<file path="config.mk">
export PLATFORM = ihp-sg13g2
export DESIGN_NAME = tone_sequencer
export DESIGN_NICKNAME = d
export VERILOG_FILES = /design/src/rtl/tone_pkg.sv /design/src/rtl/tone_pitch_lut.sv /design/src/rtl/tone_sequencer.sv
export SDC_FILE = /design/constraint.sdc
export NUM_CORES = 1
export LEC_CHECK = 0
export BUFFER_PORTS_ARGS = -buffer_cell sg13g2_buf_2
export CAP_MARGIN = 20
export CORE_UTILIZATION = 60
export CTS_CLUSTER_DIAMETER = 200
export CTS_CLUSTER_SIZE = 4
export DETAILED_ROUTE_END_ITERATION = 12
export PLACE_DENSITY = 0.86
export SYNTH_ARGS = -nofsm -noshare
export SYNTH_HDL_FRONTEND = slang
export SYNTH_SLANG_ARGS = --single-unit
export TNS_END_PERCENT = 50
</file>
<file path="constraint.sdc">
create_clock -name sys_clk -period 3.8 [get_ports sys_clk]
set_clock_uncertainty 0.1 [all_clocks]
set_input_delay 0.19 -clock sys_clk [delete_from_list [all_inputs] [get_ports sys_clk]]
set_output_delay 0.19 -clock sys_clk [all_outputs]
set_load 0.01 [all_outputs]
</file>
<file path="src/rtl/tone_pkg.sv">
// tone_pkg: shared types, note-code constants and the equal-tempered
// pitch function used to build the sequencer's half-period ROM.
//   state_e      : sequencer FSM states
//   NOTE_REST    : code 0, silence
//   NOTE_C4      : code of middle C; codes step one semitone each
//   half_period(): CLK_HZ / (2 * f) in clock cycles, A4 = 440 Hz
package tone_pkg;

  typedef enum logic [1:0] {
    ST_IDLE  = 2'd0,
    ST_FETCH = 2'd1,
    ST_LOAD  = 2'd2,
    ST_PLAY  = 2'd3
  } state_e;

  localparam int NOTE_REST     = 0;
  localparam int NOTE_C4       = 25;
  localparam int SEMIS_PER_OCT = 12;

  // Octave-4 frequencies in millihertz; other octaves are reached by shifting.
  function automatic longint oct4_mhz(input int semi);
    case (semi)
      0:       return 64'sd261626;
      1:       return 64'sd277183;
      2:       return 64'sd293665;
      3:       return 64'sd311127;
      4:       return 64'sd329628;
      5:       return 64'sd349228;
      6:       return 64'sd369994;
      7:       return 64'sd391995;
      8:       return 64'sd415305;
      9:       return 64'sd440000;
      10:      return 64'sd466164;
      11:      return 64'sd493883;
      default: return 64'sd0;
    endcase
  endfunction

  function automatic longint half_period(input int code, input longint clk_hz);
    int     rel;
    int     oct;
    int     semi;
    longint f;
    if (code == NOTE_REST) return 64'sd0;
    rel  = code - NOTE_C4;
    // floor division so codes below C4 land in lower octaves
    oct  = (rel >= 0) ? rel / SEMIS_PER_OCT
                      : -((SEMIS_PER_OCT - 1 - rel) / SEMIS_PER_OCT);
    semi = rel - oct * SEMIS_PER_OCT;
    f    = oct4_mhz(semi);
    if (oct >= 0)
      return (clk_hz * 64'sd1000) / (64'sd2 * (f << oct));
    else
      return ((clk_hz * 64'sd1000) << (-oct)) / (64'sd2 * f);
  endfunction

endpackage

</file>
<file path="src/rtl/tone_pitch_lut.sv">
// tone_pitch_lut: combinational note-code -> half-period ROM.
//   code_i : note code (0 = rest, yields 0)
//   half_o : half-period in sys_clk cycles
// OVR_EN replaces the computed table with OVR_TABLE (entry n at bits
// [n*HALF_W +: HALF_W]), used where the clock is too slow for real pitches.
module tone_pitch_lut import tone_pkg::*; #(
  parameter int                              CLK_HZ    = 100_000_000,
  parameter int                              NOTE_W    = 6,
  parameter int                              HALF_W    = 20,
  parameter bit                              OVR_EN    = 1'b0,
  parameter logic [(2**NOTE_W)*HALF_W-1:0]   OVR_TABLE = '0
) (
  input  logic [NOTE_W-1:0] code_i,
  output logic [HALF_W-1:0] half_o
);

  localparam int NUM = 2 ** NOTE_W;

  logic [HALF_W-1:0] rom [NUM];

  for (genvar g = 0; g < NUM; g++) begin : g_rom
    localparam longint HP = OVR_EN ? longint'(OVR_TABLE[g*HALF_W +: HALF_W])
                                   : half_period(g, longint'(CLK_HZ));
    if (HP > ((64'sd1 <<< HALF_W) - 64'sd1)) begin : g_range
      $error("tone_pitch_lut: half-period of code %0d does not fit HALF_W", g);
    end
    assign rom[g] = HP[HALF_W-1:0];
  end

  assign half_o = rom[code_i];

endmodule

</file>
<file path="src/rtl/tone_sequencer.sv">
// tone_sequencer: plays {note, dur} entries from a synchronous score ROM
// as a square wave on speaker/buzzer.
//   sys_clk, rst        : clock, async active-high reset
//   start, stop         : one-cycle play / abort requests (stop wins)
//   loop_en             : wrap to entry 0 at end of score
//   score_len           : entry count, latched at start
//   score_addr/data     : ROM port, data valid one cycle after addr
//   speaker, buzzer     : square wave (buzzer is a copy)
//   busy, done, note_cur: status
//
// state | meaning
// IDLE  | waiting for start
// FETCH | score_addr presented, ROM read in flight
// LOAD  | capture note, duration and half-period
// PLAY  | tone and duration counters running
module tone_sequencer import tone_pkg::*; #(
  parameter int                              CLK_HZ        = 100_000_000,
  parameter int                              BEAT_HZ       = 8,
  parameter int                              ADDR_W        = 8,
  parameter int                              NOTE_W        = 6,
  parameter int                              DUR_W         = 4,
  parameter int                              HALF_W        = 20,
  parameter bit                              LUT_OVR_EN    = 1'b0,
  parameter logic [(2**NOTE_W)*HALF_W-1:0]   LUT_OVR_TABLE = '0
) (
  input  logic                    sys_clk,
  input  logic                    rst,
  input  logic                    start,
  input  logic                    stop,
  input  logic                    loop_en,
  input  logic [ADDR_W-1:0]       score_len,
  output logic [ADDR_W-1:0]       score_addr,
  input  logic [NOTE_W+DUR_W-1:0] score_data,
  output logic                    speaker,
  output logic                    buzzer,
  output logic                    busy,
  output logic                    done,
  output logic [NOTE_W-1:0]       note_cur
);

  localparam int PRESC_N = CLK_HZ / BEAT_HZ;
  localparam int PRESC_W = (PRESC_N > 1) ? $clog2(PRESC_N) : 1;
  localparam logic [PRESC_W-1:0] PRESC_MAX = PRESC_W'(PRESC_N - 1);

  if (PRESC_N < 1) begin : g_presc_chk
    $error("tone_sequencer: CLK_HZ/BEAT_HZ must be at least 1");
  end

  state_e              state_q,  state_d;
  logic [ADDR_W-1:0]   addr_q,   addr_d;
  logic [ADDR_W-1:0]   len_q,    len_d;
  logic [DUR_W-1:0]    dur_q,    dur_d;
  logic [HALF_W-1:0]   half_q,   half_d;
  logic [PRESC_W-1:0]  presc_q,  presc_d;
  logic [HALF_W-1:0]   tone_q,   tone_d;
  logic                spk_q,    spk_d;
  logic [NOTE_W-1:0]   note_q,   note_d;
  logic                done_q,   done_d;
  logic                busy_q,   busy_d;

  logic [NOTE_W-1:0]   rom_note;
  logic [DUR_W-1:0]    rom_dur;
  logic [HALF_W-1:0]   lut_half;
  logic                wrap;
  logic                note_end;
  logic                last;
  logic                silent;

  assign rom_note = score_data[NOTE_W+DUR_W-1:DUR_W];
  assign rom_dur  = score_data[DUR_W-1:0];

  tone_pitch_lut #(
    .CLK_HZ    (CLK_HZ),
    .NOTE_W    (NOTE_W),
    .HALF_W    (HALF_W),
    .OVR_EN    (LUT_OVR_EN),
    .OVR_TABLE (LUT_OVR_TABLE)
  ) u_lut (
    .code_i (rom_note),
    .half_o (lut_half)
  );

  assign wrap     = (presc_q == PRESC_MAX);
  assign note_end = (state_q == ST_PLAY) && wrap && (dur_q == '0);
  assign last     = (addr_q == len_q - 1'b1);
  assign silent   = (note_q == '0) || (half_q == '0);

  always_ff @(posedge sys_clk or posedge rst) begin
    if (rst) begin
      state_q <= ST_IDLE;
      addr_q  <= '0;
      len_q   <= '0;
      dur_q   <= '0;
      half_q  <= '0;
      presc_q <= '0;
      tone_q  <= '0;
      spk_q   <= 1'b0;
      note_q  <= '0;
      done_q  <= 1'b0;
      busy_q  <= 1'b0;
    end else begin
      state_q <= state_d;
      addr_q  <= addr_d;
      len_q   <= len_d;
      dur_q   <= dur_d;
      half_q  <= half_d;
      presc_q <= presc_d;
      tone_q  <= tone_d;
      spk_q   <= spk_d;
      note_q  <= note_d;
      done_q  <= done_d;
      busy_q  <= busy_d;
    end
  end

  always_comb begin
    state_d = state_q;
    if (stop) begin
      state_d = ST_IDLE;
    end else begin
      case (state_q)
        ST_IDLE:  if (start && (score_len != '0)) state_d = ST_FETCH;
        ST_FETCH: state_d = ST_LOAD;
        ST_LOAD:  state_d = ST_PLAY;
        ST_PLAY:  if (note_end) state_d = (!last || loop_en) ? ST_FETCH : ST_IDLE;
        default:  state_d = ST_IDLE;
      endcase
    end
  end

  always_comb begin
    addr_d  = addr_q;
    len_d   = len_q;
    dur_d   = dur_q;
    half_d  = half_q;
    presc_d = presc_q;
    tone_d  = tone_q;
    spk_d   = spk_q;
    note_d  = note_q;
    done_d  = 1'b0;
    busy_d  = (state_d != ST_IDLE);
    if (stop) begin
      addr_d  = '0;
      dur_d   = '0;
      half_d  = '0;
      presc_d = '0;
      tone_d  = '0;
      spk_d   = 1'b0;
      note_d  = '0;
    end else begin
      case (state_q)
        ST_IDLE: begin
          if (start) begin
            if (score_len != '0) begin
              len_d  = score_len;
              addr_d = '0;
            end else begin
              done_d = 1'b1;
            end
          end
        end
        ST_LOAD: begin
          note_d  = rom_note;
          dur_d   = rom_dur;
          half_d  = lut_half;
          presc_d = '0;
          tone_d  = '0;
          spk_d   = 1'b0;
        end
        ST_PLAY: begin
          if (wrap) begin
            presc_d = '0;
            if (dur_q != '0) dur_d = dur_q - 1'b1;
          end else begin
            presc_d = presc_q + 1'b1;
          end
          if (silent) begin
            spk_d  = 1'b0;
            tone_d = '0;
          end else if (tone_q == half_q - 1'b1) begin
            spk_d  = ~spk_q;
            tone_d = '0;
          end else begin
            tone_d = tone_q + 1'b1;
          end
          // speaker must sit low across the FETCH/LOAD gap
          if (note_end) begin
            spk_d  = 1'b0;
            tone_d = '0;
            if (!last) begin
              addr_d = addr_q + 1'b1;
            end else if (loop_en) begin
              addr_d = '0;
            end else begin
              addr_d = '0;
              note_d = '0;
              done_d = 1'b1;
            end
          end
        end
        default: ;
      endcase
    end
  end

  assign score_addr = addr_q;
  assign speaker    = spk_q;
  assign buzzer     = spk_q;
  assign busy       = busy_q;
  assign done       = done_q;
  assign note_cur   = note_q;

endmodule

</file>
# --- After elaboration in Yosys (flattened, before gate mapping) ---
# Memory sizes are Yosys's and may differ from the RTL's.
# Index checks and enable logic that the tools add are counted.
classes:
  n_addsub: 6
  n_lt_le_gt_ge: 1
  n_eq_ne: 14
  n_mux: 44
  n_bitwise: 3
  reduce_logical: 21
ops:
  columns: ["cell", "n"]
  rows:
  - ["$mux W20", 8]
  - ["$mux W24", 2]
  - ["$pmux W24 S2", 1]
  - ["$mux W8", 5]
  - ["$pmux W20 S2", 1]
  - ["$add A24 B1 Y24 const B", 1]
  - ["$eq A24 B24 Y1 const B", 1]
  - ["$mux W6", 4]
  - ["$add A20 B1 Y20 const B", 1]
  - ["$eq A20 B20 Y1", 1]
  - ["$logic_not A20 Y1", 1]
  - ["$sub A20 B1 Y20 const B", 1]
  - ["$ne A3 B3 Y1 const B", 6]
  - ["$pmux W8 S2", 1]
  - ["$mux W4", 3]
  - ["$pmux W6 S2", 1]
  - ["$reduce_and A4 Y1", 3]
  - ["$mux W1", 11]
  - ["$add A8 B1 Y8 const B", 1]
  - ["$eq A8 B8 Y1", 1]
  - ["$pmux W2 S4", 1]
  - ["$pmux W4 S2", 1]
  - ["$reduce_bool A8 Y1", 1]
  - ["$sub A8 B1 Y8 const B", 1]
  - ["21 further kinds", 31]
word_totals:
  ff_bits: 95
  mem_bits_ro: 1280
  input_bits: 23
  out_inout_bits: 18
  wordCells: 101
  n_memories: 1
mem_list:
  columns: ["memory", "depth", "word_bits", "rd", "rd_ports_with_merged_regs", "write_ports", "line_no", "rtl"]
  rows:
  - ["(name not given)", 64, 20, 1, 0, 0, "tone_pitch_lut.sv:30", "assign half_o = rom[code_i];"]

# --- Longest topological paths before layout ---
# Gate-level depths: netlist of run 1.
logic_depth:
  word_depth: 9
  mapped_depth: 12
  mapped_depth_nobuf: 8

# --- Hierarchy ---
# From an unflattened synthesis of run 1, not the netlist that was laid out.
unflattened:
  hier_cells: 997
  area_unflattened_um2: 13914.7
modules_own_cells:
  columns: ["module", "n_inst", "cells_each", "area_per_inst_um2", "seq_area_each_um2"]
  rows:
  - ["tone_sequencer", 1, 664, 10279.2, 4653.9]
  - ["tone_pitch_lut", 1, 333, 3635.5, 0.0]

# --- Worst setup path before layout of run 1 ---
# Ideal clock, no wire load.
synth_timing:
  kind: "reg2reg"
  startpoint: "register half_q[0]"
  endpoint: "register tone_q[9]"
  setup_time_ns: 0.120
  arrival_time_ns: 1.658
  required_time_ns: 3.580
  setup_slack_ns: 1.922
  path_stages_with_launch: 13
  path_buffers: 4
  period_less_slack_ns: 1.878
  cell_sequence: "dfrbpq_1 -> buf_4 -> or4_1 -> buf_4 -> nor4_2 -> nand2_1 -> nor2_1 -> mux2_1 -> or4_1 -> buf_4 -> a21oi_2 -> buf_8 -> nor2_1"
synth_between:
  elab_chain_cells: 7
  word_cells_on_any_way: 9
  cone_classes: "1 x add/sub; 1 x eq/ne; 5 x mux; 2 x reduce/logical"
synth_lines:
  columns: ["item", "line_no", "rtl"]
  rows:
  - ["start: declaration", "tone_sequencer.sv:53", "logic [HALF_W-1:0] half_q, half_d;"]
  - ["start signal: assignment", "tone_sequencer.sv:106", "half_q <= half_d;"]
  - ["$sub A20 B1 Y20", "tone_sequencer.sv:180", "end else if (tone_q == half_q - 1'b1) begin"]
  - ["$eq A20 B20 Y1", "tone_sequencer.sv:180", null]
  - ["$mux W20", "tone_sequencer.sv:180", null]
  - ["$mux W20 (*)", "tone_sequencer.sv:177", "if (silent) begin"]
  - ["$mux W20 (*)", "tone_sequencer.sv:187", "if (note_end) begin"]
  - ["$pmux W20 S2 (*)", "tone_sequencer.sv:151", "case (state_q)"]
  - ["$mux W20 (*)", "tone_sequencer.sv:142", "if (stop) begin"]
  - ["end signal: assignment", "tone_sequencer.sv:108", "tone_q <= tone_d;"]
  - ["end: declaration", "tone_sequencer.sv:55", "logic [HALF_W-1:0] tone_q, tone_d;"]
# Every way passes the cells marked *; elsewhere a longest branch is shown, timed or not.
# A chain may end at the register's enable or synchronous reset.

# --- Worst setup path after layout of run 1 ---
layout_timing:
  startpoint: "register half_q[0]"
  endpoint: "register tone_q[16]"
# Same word-level chain as after synthesis.

==> results of run 1 <==
## report_power, final
part	switching, mW	internal, mW	total [mW]
clock	0.293	0.630	0.923
sequential	0.0350	1.41	1.45
combinational	0.215	0.143	0.358
total	0.543	2.18	2.73
## area by class of cell
type,count,area [um2]
fillers,1020,7040
repair buffers,133,1150
clock buffers,17,749
inverters,30,163
multi-input cells,750,7270
clock inverters,1,5.44
flip-flops and latches,95,4650
## worst register-to-register path: cells and delay by family (launching register included)
family	cells	stage delay [ps]
AND/OR/NAND/NOR	6	1220
buffers and inverters	2	330
flip-flops	1	210
multiplexers	1	180
AO/OA/AOI/OAI	1	140
## per-layer routing
| metal | part of all wire (%) | track usage, % | up-vias |
|---|---|---|---|
| Metal1 | - | - | 3539 |
| Metal2 | 50 | 31.8 | 3451 |
| Metal3 | 38 | 15.4 | 551 |
| Metal4 | 12 | 1.29 | 10 |
| Metal5 | 0.15 | 0 | - |
## metrics by stage
stage                     instances  util [%]
after global placement          996      62.0
after detailed placement        996      62.0
final                          1026      66.5
after global routing           1026      66.5
after CTS                      1026      66.5
after floorplan                 970         -
## layout by cell type (no fill, tap or decap), drive strengths merged
| cell | n |
|---|---|
| nor2 | 109 |
| or3 | 3 |
| dlygate4sd3 | 12 |
| dfrbpq | 95 |
| and2 | 25 |
| nor4 | 15 |
| and4 | 11 |
| inv | 31 |
| a221oi | 16 |
| buf | 138 |
| nand3b | 4 |
| or4 | 4 |
| nand4 | 15 |
| a21oi | 79 |
| nor3 | 31 |
| o21ai | 122 |
| nor2b | 28 |
| a21o | 16 |
| a22oi | 33 |
| and3 | 5 |
| xor2 | 25 |
| mux2 | 18 |
| xnor2 | 21 |
| nand2 | 102 |
| or2 | 11 |
| nand3 | 35 |
| nand2b | 22 |
## sequential cells by signal (all words and copies together), names as in the netlist
name	flops
presc_q	24
len_q	8
busy	1
done	1
tone_q	20
half_q	20
buzzer	1
state_q	2
dur_q	4
note_cur	6
score_addr	8
## worst max-delay path by stage
stage / depth (start not counted) / start / end
after floorplan: 1 / rst / busy
after global placement: 10 / half_q[0] / tone_q[13]
after detailed placement: 10 / half_q[0] / tone_q[11]
after CTS: 10 / half_q[0] / tone_q[13]
after global routing: 10 / half_q[1] / tone_q[16]
final: 10 / half_q[0] / tone_q[16]
## repair_timing
item                                    CTS  global route
endpoints found under the setup margin    0             0
setup buffers                             0             0
hold buffers                             12             0
hold endpoints to repair                 12             0
## cell families (layout without fill, tap and decap cells)
group,after synthesis,in the layout
DFF,95,95
xor gates and xnor gates,46,46
muxes,18,18
and+or+nand+nor,420,420
AOI/OAI and AO/OA,266,266
buffers and inverters,125,181
==> metrics, run 1 <==
largest net degree at the start of global routing=17; sequential cell area fraction in the yosys report=36.0%; outcome=finished, violations left; Synth Area per Inst=13.3 um2; Worst setup SP type=flip-flop; IO Count=41; R2R Path Start=half_q[0]; WHS Endpoint=dur_q[0]; wl on Metal2=14400 um; die height=between 150 and 200 um; crit-path max FO=8; Routed wire per std cell=approximately 28 um; port bufs=40; Primary FF master, synth=dfrbpq_1; Leak=524 nW; GR Overflow Total=0; post-route ant nets=0; Total Wirelength=29000 um; # rows=38; cell area power density=slightly below 200 nW/um2; Metal3 WL post-DR=about 11000 um; max-fanout violation count=1; simple-gate share of the synthesized area=28.3%; CP required=3870 ps; R2R setup slack=around 1500 ps; max cap viols=0; CP Class=flip-flop to flip-flop; Least-Margin Pin Slew=409 ps; Max-slew headroom=a little over four fifths; Clock Sinks=95; r2r worst-path depth=10; DIE AREA=33000 um2; Mapped Cells=970; detailed-route vias per instance=7.36; Hold Worst Slack=94.5 ps; Nets=1050; Synth Register Bits=95; Starting Density=61.4%; initial antenna violation count=0; router iterations before antenna repair=5; H-Tree Depth=4; worst hold path depth=4; placed inst area=13000 um2; Critical-path top delay cell=or4_1; CTS tree=built; RD Place Congestion=0.548; ranking of synthesized cells by area=dfrbpq_1 (36%), o21ai_1 (8.6%), nor2_1 (6.1%); Compound-Gate Fraction of Synth Area=about a fifth; unique cell type count in the Yosys netlist=33; Global Route Usage Sum=a little under an eighth; period utilization=just over 60%; Worst-path clk slew=30 ps; Die X=182 um; top post-synthesis cells by count=o21ai_1 (122), nor2_1 (108), nand2_1 (102); hold crit path type=primary input to flip-flop; Min-Delay Startpoint=score_data[0]; layout cell share with drive strength beyond 1=6.14%; minimum clock period=2290 ps; Final Hold Vio Count=0; DRT iter0 DRCs=760; CP Data Arrival Time=approximately 2400 ps; post-synthesis xor/xnor area fraction=under 10%; CTS Root Cell=buf_8; peak supply drop=approximately 0.0041 V; Syn-to-layout area delta=8.29%; Synth top area share=between 30% and 40%; Yosys Warn Count=1; DR DRC count=0; crit-path leading delay family=simple AND/OR/NAND/NOR gates; CTS Buf Count=17; clock tree buffer depth=2; first-pass GRT wire length=roughly 45000 um; crit end category=flip-flop; largest family of logic cells by synthesized area=simple AND/OR/NAND/NOR gates; vias in the first global route=6889; vias=around 7600; Crit path largest cell delay=310 ps; Yosys top cell by area=dfrbpq_1; mux cell area share after synthesis=2.53%; Critical Path, Cell by Cell=or4_1 > nor4_2 > nand2_1 > nor2_1 > mux2_1 > or4_1 > a21oi_2 > buf_1 > buf_1 > nor2_1; Post-Syn Area=12900 um2; setup slack after layout=1510 ps; Setup WS pre-CTS=1560 ps; post-CTS sizing=0; unrepaired setup endpoints after global routing=no; final slew viol count=0; failing checks=fanout limit; setup TNS=0 ps; fmax=436 MHz; Antenna diodes=0; Core Box Area=21000 um2; endpoints failing setup=0; post-route cell area=~14000 um2; reg-to-reg endpoint=tone_q[16]; Worst Path Buf+Inv=2; syn_nets=993; Metal4 wire len=3460 um; count leader, synth=o21ai_1; Final HPWL DP=21200 um; worst skew pair latency=300 ps; tap cell count=0; Final Total Pwr=2.73 mW
Power figures use the tool's default switching activity.
==> run 2, diff against run 1 <==
==> constraint.sdc (replaced) <==
create_clock -name sys_clk -period 2.4 [get_ports sys_clk]
set_clock_uncertainty 0.1 [all_clocks]
set_input_delay 0.12 -clock sys_clk [delete_from_list [all_inputs] [get_ports sys_clk]]
set_output_delay 0.12 -clock sys_clk [all_outputs]
set_load 0.01 [all_outputs]
==> run 2 against run 1 <==
The run still ends with fanout limit unresolved. Final cell count grew 0.49%. Critical endpoint is now tone_q[12]. Non-clock buffer count grew 5. Clock-buffer cell count is the same. Fmax grew 9.8%. Critical path depth shrank 1. Sequential power grew 58%.
==> metrics, run 2 (same netlist as run 1, synthesis figures left out) <==
H-Tree Depth=4 (unchanged); Nets=1055 (was 1050); RD Place Congestion=0.577 (was 0.548); fmax=479 MHz (was 436 MHz); max cap viols=0 (unchanged); Global Route Usage Sum=11.3% (was 11.6%); Syn-to-layout area delta=8.74% (was 8.29%); CTS Buf Count=17 (unchanged); Max-slew headroom=82.7% (was 83.7%); DR DRC count=0 (unchanged); failing checks=fanout limit (unchanged); Core Box Area=21000 um2 (unchanged); minimum clock period=2090 ps (was 2290 ps); fillers=1041 (was 1020); unrepaired setup endpoints after global routing=no (unchanged); max-fanout violation count=1 (unchanged); Final Hold Vio Count=0 (unchanged); Cells after DPL=999 (was 996); Worst setup SP type=flip-flop (unchanged); placed inst area=13100 um2 (was 13000 um2); DRT iter0 DRCs=774 (was 760); initial antenna violation count=0 (unchanged); CP startpoint=half_q[0] (unchanged); Setup WS pre-CTS=334 ps (was 1560 ps); most common cell after layout, fill and taps aside=o21ai_1 (unchanged); clock tree buffer depth=2 (unchanged); Antenna diodes=0 (unchanged); detailed-route vias per instance=7.19 (was 7.36); CTS tree=built (unchanged); biggest regs=presc_q (24), half_q (20), tone_q (20) (unchanged); Critical-path top delay cell=or4_1 (unchanged); layout cell share with drive strength beyond 1=6.30% (was 6.14%); r2r worst-path depth=9 (was 10); GR Overflow Total=0 (unchanged); Largest register FFs=24 (unchanged); setup TNS=0 ps (unchanged); Worst-path clk slew=30 ps (about the same); Finished Layout Cells=1031 (was 1026); Top reg by flops=presc_q (unchanged); vias in the first global route=6877 (was 6889); final slew viol count=0 (unchanged); Min-Delay Startpoint=score_data[7] (was score_data[0]); R2R Path Start=half_q[0] (unchanged); die height=182 um (unchanged); tap cell count=0 (unchanged); Leak=517 nW (was 524 nW); outcome=finished, violations left (unchanged); crit end category=flip-flop (unchanged); vias=7417 (was 7551); port bufs=40 (unchanged); first-pass GRT wire length=44400 um (was 45400 um); fin util=66.8% (was 66.5%); CP Data Arrival Time=2160 ps (was 2360 ps); setup repair bufs after CTS=0 (unchanged); Final Total Pwr=4.31 mW (was 2.73 mW); post-CTS sizing=0 (unchanged); hold crit path type=primary input to flip-flop (unchanged); largest net degree at the start of global routing=17 (unchanged); peak supply drop=0.0124 V (was 0.00414 V); setup slack after layout=312 ps (was 1510 ps); commonest cells after routing, fill and taps aside=o21ai_1 (122), nor2_1 (108), nand2_1 (102) (unchanged); endpoints failing setup=0 (unchanged); cell area power density=307 nW/um2 (was 195 nW/um2); post-route ant nets=0 (unchanged); period utilization=87.0% (was 60.4%); DIE AREA=33000 um2 (unchanged); Critical Path, Cell by Cell=or4_1 > nor4_2 > nand2_1 > nor2_1 > mux2_1 > or4_1 > a21oi_2 > buf_1 > nor2_1 (was or4_1 > nor4_2 > nand2_1 > nor2_1 > mux2_1 > or4_1 > a21oi_2 > buf_1 > buf_1 > nor2_1); IO Count=41 (unchanged); CTS Root Cell=buf_8 (unchanged); router iterations before antenna repair=5 (unchanged); Hold Worst Slack=21.3 ps (was 94.5 ps); worst skew pair latency=300 ps (about the same); CP required=2470 ps (was 3870 ps); Least-Margin Pin Slew=433 ps (was 409 ps); Clock Sinks=95 (unchanged); reg-to-reg endpoint=tone_q[12] (was tone_q[16]); post-route cell area=14000 um2 (about the same); crit-path max FO=8 (unchanged); Final HPWL DP=20700 um (was 21200 um); Total Wirelength=28000 um (was 29000 um); # rows=38 (unchanged); Crit path largest cell delay=310 ps (about the same); Die X=182 um (unchanged); WHS Endpoint=half_q[14] (was dur_q[0]); worst hold path depth=4 (unchanged); Starting Density=61.4% (unchanged); CP Class=flip-flop to flip-flop (unchanged); R2R setup slack=310 ps (was 1510 ps); Routed wire per std cell=27.2 um (was 28.2 um)
run 2: cell types whose count changed in the layout (fill, tap and decap cells not counted), sizes merged:
cell / previous run / this run
buf: 138 / 141
dlygate4sd3: 12 / 14
run 2: power breakdown:
| part | switching [mW] | internal (mW) |
|---|---|---|
| registers | 0.0524 | 2.23 |
| logic | 0.336 | 0.228 |
| clock network | 0.462 | 0.998 |
| total | 0.850 | 3.46 |
run 2: what timing repair did:
item	CTS	global route
hold buffers	14	0
endpoints found under the hold margin	15	0
endpoints found under the setup margin	0	0
run 2: worst max-delay path by stage:
stage                      end  slack, ps  cells after the start
floorplan                 busy        330                      1
global placement    tone_q[17]        390                      9
detailed placement  tone_q[18]        330                      9
CTS                 tone_q[12]        320                      9
global route        tone_q[15]        190                      9
finish              tone_q[12]        310                      9
run 2: final cells by class:
type | count | area (um2) | share of cell area [%]
Clock inverter | 1 | 5.44 | 0.0388
Timing Repair Buffer | 138 | 1200 | 8.58
Multi-Input combinational cell | 750 | 7270 | 51.8
Clock buffer | 17 | 749 | 5.34
Sequential cell | 95 | 4650 | 33.1
Inverter | 30 | 163 | 1.16
run 2: critical path, delay by kind of cell (launching register included):
kind	cells	cell delay [ps]
buffers and inverters	1	180
muxes	1	170
AOI/OAI and AO/OA	1	110
and+or+nand+nor	6	1180
DFF	1	220
run 2: routing by layer:
metal	up-vias	track usage [%]	wire, um
Metal5	-	0	51
Metal2	3416	30.9	14200
Metal3	443	15.6	11100
Metal1	3548	-	-
Metal4	10	0.679	2610
